[src/rtl/forward_hazard_unit.sv]
// Pipeline operand-forwarding select and load-use / memory-wait hazard control.
// Forward selects are combinational except while frozen on a busy data memory.
module forward_hazard_unit #(
  parameter int unsigned ADDR_W   = 3,
  parameter int unsigned NUM_SRC  = 2,
  parameter int unsigned ZERO_REG = 0,
  parameter int unsigned CNT_W    = 16
) (
  input  logic                      clk,
  input  logic                      reset,
  input  logic [NUM_SRC*ADDR_W-1:0] id_ex_src,
  input  logic [NUM_SRC-1:0]        id_ex_src_vld,
  input  logic [NUM_SRC*ADDR_W-1:0] if_id_src,
  input  logic [NUM_SRC-1:0]        if_id_src_vld,
  input  logic [ADDR_W-1:0]         id_ex_rd,
  input  logic [ADDR_W-1:0]         ex_mem_rd,
  input  logic [ADDR_W-1:0]         mem_wb_rd,
  input  logic                      id_ex_reg_write,
  input  logic                      ex_mem_reg_write,
  input  logic                      mem_wb_reg_write,
  input  logic                      id_ex_mem_read,
  input  logic                      dmem_busy,
  output logic [NUM_SRC*2-1:0]      forward,
  output logic                      stall,
  output logic                      flush_ex,
  output logic                      freeze,
  output logic [CNT_W-1:0]          stall_count
);

  localparam int unsigned FWD_W = NUM_SRC * 2;

  typedef enum logic [1:0] {
    ST_RUN        = 2'd0,
    ST_LOAD_STALL = 2'd1,
    ST_MEM_WAIT   = 2'd2
  } state_t;

  state_t           r_state;
  logic [CNT_W-1:0] r_count;
  logic [FWD_W-1:0] r_fwd_cap;

  logic [FWD_W-1:0] w_fwd_comb;
  logic             w_load_hazard;
  logic             w_stall;
  logic             w_freeze;

  // Address 0 can be hard-wired to zero, in which case it never aliases a producer.
  function automatic logic f_match(input logic [ADDR_W-1:0] a,
                                   input logic [ADDR_W-1:0] rd,
                                   input logic              we);
    return we && (a == rd) && !((ZERO_REG != 0) && (a == '0));
  endfunction

  always_comb begin
    w_fwd_comb    = '0;
    w_load_hazard = 1'b0;
    for (int i = 0; i < int'(NUM_SRC); i++) begin
      if (id_ex_src_vld[i] &&
          f_match(id_ex_src[i*ADDR_W +: ADDR_W], ex_mem_rd, ex_mem_reg_write))
        w_fwd_comb[i*2 +: 2] = 2'd2;
      else if (id_ex_src_vld[i] &&
               f_match(id_ex_src[i*ADDR_W +: ADDR_W], mem_wb_rd, mem_wb_reg_write))
        w_fwd_comb[i*2 +: 2] = 2'd1;
      if (id_ex_mem_read && if_id_src_vld[i] &&
          f_match(if_id_src[i*ADDR_W +: ADDR_W], id_ex_rd, id_ex_reg_write))
        w_load_hazard = 1'b1;
    end
  end

  assign w_stall  = !reset && (r_state == ST_RUN) && w_load_hazard && !dmem_busy;
  assign w_freeze = !reset && dmem_busy;

  assign stall       = w_stall;
  assign flush_ex    = w_stall;
  assign freeze      = w_freeze;
  assign stall_count = r_count;

  // Captured selects hold only while memory is still busy; the exit cycle sees live values.
  always_comb begin
    forward = w_fwd_comb;
    if (reset)
      forward = '0;
    else if ((r_state == ST_MEM_WAIT) && dmem_busy)
      forward = r_fwd_cap;
  end

  always_ff @(posedge clk) begin
    if (reset) begin
      r_state   <= ST_RUN;
      r_count   <= '0;
      r_fwd_cap <= '0;
    end else begin
      if ((w_stall || w_freeze) && (r_count != {CNT_W{1'b1}}))
        r_count <= r_count + CNT_W'(1);
      case (r_state)
        ST_RUN: begin
          if (dmem_busy) begin
            r_state   <= ST_MEM_WAIT;
            r_fwd_cap <= w_fwd_comb;
          end else if (w_load_hazard) begin
            r_state <= ST_LOAD_STALL;
          end
        end
        ST_LOAD_STALL: begin
          if (dmem_busy) begin
            r_state   <= ST_MEM_WAIT;
            r_fwd_cap <= w_fwd_comb;
          end else begin
            r_state <= ST_RUN;
          end
        end
        ST_MEM_WAIT: begin
          if (!dmem_busy)
            r_state <= ST_RUN;
        end
        default: r_state <= ST_RUN;
      endcase
    end
  end

endmodule

[config.mk]
export PLATFORM = asap7
export DESIGN_NAME = forward_hazard_unit
export DESIGN_NICKNAME = d
export VERILOG_FILES = /design/src/rtl/forward_hazard_unit.sv
export SDC_FILE = /design/constraint.sdc
export NUM_CORES = 1
export LEC_CHECK = 0
export ABC_CLOCK_PERIOD_IN_PS = 350
export BUFFER_PORTS_ARGS = -buffer_cell BUFx4_ASAP7_75t_R
export CORE_MARGIN = 0.75
export CORE_UTILIZATION = 37
export CORNER = BC
export CTS_BUF_LIST = BUFx4_ASAP7_75t_R
export CTS_CLUSTER_SIZE = 16
export DETAILED_ROUTE_END_ITERATION = 6
export SETUP_SLACK_MARGIN = 10.0
export SYNTH_ARGS = -nofsm -noshare
export SYNTH_HDL_FRONTEND = slang
export SYNTH_SLANG_ARGS = --single-unit
[constraint.sdc]
# times in ps, capacitances in fF
create_clock -name clk -period 350 [get_ports clk]
set_input_delay 17.5 -clock clk [delete_from_list [all_inputs] [get_ports clk]]
set_output_delay 17.5 -clock clk [all_outputs]
set_load 0.5 [all_outputs]
==> flow_metrics.env, run 1 <==
export IMPL_yosysWarningCount=1
export IMPL_swShare_pct=24.7
export IMPL_required_ps=389
export IMPL_io_pins=55
export IMPL_gpl_final_weighted_congestion=0.538
export IMPL_m3RoutedLength_um=188
export IMPL_grt_pass1_wl_um=675
export IMPL_setup_viol=0
export IMPL_die_h_um=8.91
export IMPL_p_int_uw=148
export IMPL_m4_length_um=35
export IMPL_hp_class="in2reg"
export IMPL_post_drt_wl_per_cell_um=1.55
export IMPL_grt_util_all_layers_pct=6.55
export IMPL_final_setup_tns_ps=0
export IMPL_filler_cell_count=291
export IMPL_wl_m2_um=159
export IMPL_ys_ff_latch=22
export IMPL_synthesis_instances=157
export IMPL_p_leak_uw=0.0187
export IMPL_critical_path_arrival_ps=271
export IMPL_path_cells="OR3x2 -> OR3x2 -> OR4x1 -> OA211x2 -> AO21x1 -> OA211x2"
export IMPL_port_buffers=54
export IMPL_path_delay_family="simple AND/OR/NAND/NOR gates"
export IMPL_detailedRoute_firstIterationViolations=6
export IMPL_finalMaxSlewViolations=0
export IMPL_wl_um=408
export IMPL_setup_worst_path_end_class="flop"
export IMPL_h_tree_depth=1
export IMPL_clk_pin_slew_ps=18
export IMPL_first_drt_pass_iteration_count=2
export IMPL_die_area_um2=79.5
export IMPL_timing_max_cap_violations=0
export IMPL_place_hpwl_um=342
export IMPL_setup_repair_after_global_routing_missed_its_margin="false"
export IMPL_multiInputGateArea_um2=12.5
export IMPL_maxSlewHeadroom_pct=70.5
export IMPL_gr_total_overflow=0
export IMPL_finalNetCount=243
export IMPL_p_per_area_nw_per_um2=7180
export IMPL_cpMaxStageDelayCell="DFFHQNx1_ASAP7_75t_R"
export IMPL_tritoncts="built"
export IMPL_syn2layout_area_growth_pct=34.3
export IMPL_synthesis_nets=189
export IMPL_period_minus_ws_final_ps=232
export IMPL_finalClockSkew_ps=1.89
export IMPL_cts_sinks=22
export IMPL_finalHoldViolations=0
export IMPL_criticalPathCategory="reg2reg"
export IMPL_pwr_share_seq_pct=50.5
export IMPL_netlist_area_um2=20.3
export IMPL_detail_route_vias_per_cell=5.99
export IMPL_cts_setup_buffers=0
export IMPL_route_vias_total=1582
export IMPL_cts_root_to_sink_buffers=2
export IMPL_rows=27
export IMPL_total_clock_buffers_created_by_cts=3
export IMPL_clk_latency_ps=39
export IMPL_die_x_um=8.91
export IMPL_p_clk_share_pct=26.4
export IMPL_cp_slowest_stage_delay_ps=50
export IMPL_period_share_pct=66.2
export IMPL_final_cell_area_um2=27.3
export IMPL_largest_net_degree_at_the_start_of_global_routing=21
export IMPL_core_area_um2=53.9
export IMPL_worstMarginPinSlew_ps=94.5
export IMPL_cts_root_buf="BUFx4_ASAP7_75t_R"
export IMPL_syn_avg_cell_area_um2=0.130
export IMPL_critPathBufInv=0
export IMPL_insertedDiodeCount=0
export IMPL_drt_antenna_violating_nets=0
export IMPL_status="complete, no violations"
export IMPL_seqCellArea_um2=6.42
export IMPL_drc=0
export IMPL_maxClockFrequency_mhz=4310
export IMPL_first_global_vias=1619
export IMPL_seq_area_frac_synth_pct=31.5
export IMPL_placement_cell_area_um2=26.9
export IMPL_power_frac_comb_pct=23.2
export IMPL_power_net_switching_uw=48.4
export IMPL_start_kind="flop"
export IMPL_initial_core_util_pct=37.7
export IMPL_crit_fanout=8
export IMPL_synth_lib_cells_used_distinct=27
export IMPL_vdd_ir_drop_worst_v=0.00164
export IMPL_layout_drive_gt1_share_pct=52.9
[synthesized netlist by cell type (all sizes together)]
cell	instances	area share, %
AND2	4	1.7
AND3	5	2.2
AND4	1	0.57
AND5	5	2.9
AO21	6	2.6
AOI21	3	1.7
AOI211	3	2.6
BUF	6	2.7
DFFHQN	22	32
INV	20	4.3
NAND2	7	3.0
NOR2	11	4.7
OA21	7	3.5
OA211	12	6.9
OAI21	9	5.2
OR2	4	2.2
OR3	5	2.5
OR4	5	2.7
OR5	3	1.7
XNOR2	13	10
XOR2	6	4.7
[tightest hold or removal path: stages]
cell and delay, ps:
BUFx2_ASAP7_75t_R 10, BUFx4_ASAP7_75t_R 21, AOI21x1_ASAP7_75t_R 7
[power groups by stage]
stage	clock network, uW	logic, uW	registers (uW)
after floorplan	0	27.4	102
after global placement	0	44.7	103
after detailed placement	0	45.4	103
after CTS	53.1	45.7	99.0
final	51.8	45.5	99.0
after global routing	55.1	47.4	99.1
[area by class of cell]
cell class | count | share of cell area (%)
multi-input cells | 109 | 45.8
flip-flops and latches | 22 | 23.5
repair buffers | 55 | 20.4
well taps | 54 | 5.76
inverters | 20 | 3.20
clock buffers | 3 | 1.12
clock inverters | 1 | 0.213
[what timing repair did]
item	in CTS	in global routing
gates resized for setup	0	0
hold buffers	1	0
setup endpoints to repair	0	0
hold endpoints to repair	4	0
[per-layer routing]
metal	vias up	GRT usage (%)	part of all wire, %
M1	651	-	-
M2	823	13.9	39
M3	82	12.7	46
M4	26	2.47	8.6
M5	0	2.86	5.9
M6	0	0	0
M7	-	0	0
[sequential cells by signal, summed over array words and instances (netlist names)]
signal and count:
r_fwd_cap 4, stall_count 16, r_state 2
[kinds of logic after synthesis]
group	count (synthesis)	synth area share, %
compound gates	40	22.4
xor+xnor	19	15.0
buf+inv	26	6.95
flops	22	31.5
simple gates	50	24.1
[layout by cell type, fill, tap and decap left out, drive strengths merged]
master and instances:
OR2 4, OAI21 9, AND5 5, XNOR2 13, BUF 58, AND2 4
INV 21, NOR2 11, XOR2 6, OA21 7, OR4 5, NAND2 7
AOI21 3, OA211 12, AND3 5, AO21 6, AND4 1, OR5 3
OR3 5, DFFHQN 22, AOI211 3
[through the flow]
step | cells | utilization [%] | setup WS (ps) | hold slack (ps) | total power [uW]
after global placement | 259 | 49.9 | 110 | 35.4 | 147
final | 264 | 50.7 | 118 | 3.93 | 196
after CTS | 264 | 50.7 | 118 | 3.58 | 198
after floorplan | 157 | - | 122 | 29.0 | 130
after global routing | 264 | 50.7 | 111 | 3.90 | 201
after detailed placement | 259 | 49.9 | 107 | 35.8 | 148
[final timing paths]
path              slack (ps)             from  cells past startpoint         endpoint
setup / recovery         118   stall_count[0]                      6  stall_count[11]
setup reg to reg         118   stall_count[0]                      6  stall_count[11]
hold reg to reg           39  stall_count[15]                      1  stall_count[15]
hold / removal             4            reset                      3  stall_count[15]
(Power assumes the default switching activity.)
==> inputs of run 2 (changes only) <==
Settings changed: ABC_CLOCK_PERIOD_IN_PS 350 to 204.
Clock period 350 ps to 204 ps, I/O delays scaled along.
==> run 2 against run 1 <==
  * Clock skew rose by 0.41 ps
  * Largest power group unchanged
  * Critical path type unchanged
  * Worst hold slack got worse by 0.73 ps
  * Cell area up 12%
  * Sequential power grew 70%
  * First-iteration DRC count grew to 4.7 times the previous value
  * Highest routed layer unchanged
  * Largest cell class unchanged
  * The flow now finishes with violations (negative setup slack)
  * Non-clock buffer count rose by 34
  * Global-route usage is 0.62 points higher
==> flow_metrics.env, run 2 (synthesis gave the netlist of run 1 again) <==
export IMPL_die_area_um2=79.5
export IMPL_core_area_um2=53.9
export IMPL_worstMarginPinSlew_ps=52.0
export IMPL_report_power_total_uw=345
export IMPL_dp_cells=286
export IMPL_insertedDiodeCount=0
export IMPL_max_reg_flops=16
export IMPL_wl_m2_um=166
export IMPL_setup_viol=2
export IMPL_detailedRoute_firstIterationViolations=28
export IMPL_drt_antenna_violating_nets=0
export IMPL_total_clock_buffers_created_by_cts=3
export IMPL_m4_length_um=47
export IMPL_detail_route_vias_per_cell=5.93
export IMPL_grt_pass1_wl_um=731
export IMPL_finalHoldViolations=0
export IMPL_tritoncts="built"
export IMPL_cts_sinks=22
export IMPL_p_per_area_nw_per_um2=11200
export IMPL_syn2layout_area_growth_pct=50.8
export IMPL_first_drt_pass_iteration_count=3
export IMPL_route_vias_total=1772
export IMPL_hp_class="in2reg"
export IMPL_required_ps=244
export IMPL_wl_um=446
export IMPL_port_buffers=54
export IMPL_cts_root_buf="BUFx4_ASAP7_75t_R"
export IMPL_die_h_um=8.91
export IMPL_die_x_um=8.91
export IMPL_period_share_pct=102
export IMPL_cp_slowest_stage_delay_ps=39
export IMPL_seqCellArea_um2=6.42
export IMPL_failing_checks="negative setup slack"
export IMPL_clk_pin_slew_ps=19
export IMPL_period_minus_ws_final_ps=208
export IMPL_initial_core_util_pct=37.7
export IMPL_cts_root_to_sink_buffers=2
export IMPL_timing_max_cap_violations=0
export IMPL_setup_worst_path_end_class="flop"
export IMPL_vdd_ir_drop_worst_v=0.00302
export IMPL_finalClockSkew_ps=2.30
export IMPL_first_global_vias=1790
export IMPL_layout_common_cells="55 x BUFx4_ASAP7_75t_R, 33 x BUFx3_ASAP7_75t_R, 22 x DFFHQNx1_ASAP7_75t_R"
export IMPL_setup_repair_after_global_routing_missed_its_margin="true"
export IMPL_layout_drive_gt1_share_pct=60.8
export IMPL_maxClockFrequency_mhz=4800
export IMPL_critPathBufInv=0
export IMPL_path_delay_family="simple AND/OR/NAND/NOR gates"
export IMPL_grt_util_all_layers_pct=7.17
export IMPL_finalMaxSlewViolations=0
export IMPL_largest_net_degree_at_the_start_of_global_routing=20
export IMPL_crit_fanout=5
export IMPL_status="finished, violations left"
export IMPL_filler_cell_count=303
export IMPL_rows=27
export IMPL_criticalPathCategory="reg2reg"
export IMPL_io_pins=55
export IMPL_most_common_cell_after_layout_fill_and_taps_aside="BUFx4_ASAP7_75t_R"
export IMPL_start_kind="flop"
export IMPL_clk_latency_ps=40
export IMPL_m3RoutedLength_um=210
export IMPL_final_cells=299
export IMPL_h_tree_depth=1
export IMPL_setup_slack_ps=-4.31
export IMPL_path_cells="OR4x1 -> OR3x2 -> OR4x1 -> OA211x2 -> AO21x1 -> OA211x2"
export IMPL_maxSlewHeadroom_pct=83.8
export IMPL_drc=0
export IMPL_cpMaxStageDelayCell="DFFHQNx1_ASAP7_75t_R"
export IMPL_finalNetCount=278
export IMPL_critical_path_arrival_ps=248
export IMPL_place_hpwl_um=362
export IMPL_multiInputGateArea_um2=12.8
export IMPL_gpl_final_weighted_congestion=0.532
export IMPL_gr_total_overflow=0
export IMPL_p_leak_uw=0.0237
export IMPL_post_drt_wl_per_cell_um=1.49
## run 2: stage by stage
step                      utilization [%]  hold slack [ps]  TNS (ps)  worst slack (ps)  cell area [um2]
final                                56.9             3.20     -6.64             -4.31             30.7
after global routing                 56.9             2.80     -28.2             -8.60             30.7
after CTS                            55.9             3.27     -7.72             -4.08             30.2
after detailed placement             54.3             40.1     -40.6             -9.71             29.3
after global placement               54.3             40.5     -21.2             -8.17             29.3
after floorplan                         -             21.7      -181             -21.1             20.4
## run 2: worst paths after layout
path	from	to	slack, ps	depth (start not counted)
worst max-delay path	stall_count[3]	stall_count[11]	-4	6
worst min-delay path	id_ex_reg_write	r_state[0]	3	3
worst max register to register	stall_count[3]	stall_count[11]	-4	6
worst min register to register	stall_count[15]	stall_count[15]	41	1
## run 2: layer usage
metal | global-route usage [%] | vias up | part of all wire, %
M1 | - | 723 | -
M2 | 14.4 | 913 | 37
M3 | 14.3 | 106 | 47
M4 | 3.36 | 30 | 11
M5 | 2.86 | 0 | 4.9
M6 | 0 | 0 | 0
M7 | 0 | - | 0
## run 2: worst min-delay path, delay by kind of cell
kind            cells  cell delay (ps)
simple gates        1               19
compound gates      1               12
buf+inv             1               15
## run 2: final cells by class
type	count	area share, %
inverter	20	2.90
sequential	22	20.9
clock buffer	3	0.998
timing repair buffer	89	28.3
tap	54	5.13
clock inverter	1	0.190
multi-input combinational	110	41.6
## run 2: repair_timing
action | 4_1_cts | 5_1_grt
gates cloned | 0 | 1
setup endpoints to repair | 16 | 16
hold buffers | 1 | 0
pin swaps | 17 | 10
endpoints found under the hold margin | 3 | 0
setup buffers | 3 | 4
resized for setup | 6 | 2
## run 2: report_power, final
group	internal, uW	switching, uW	leakage, uW
clock	37.1	52.2	0.000261
combinational	56.4	30.6	0.0198
sequential	166	2.50	0.00361
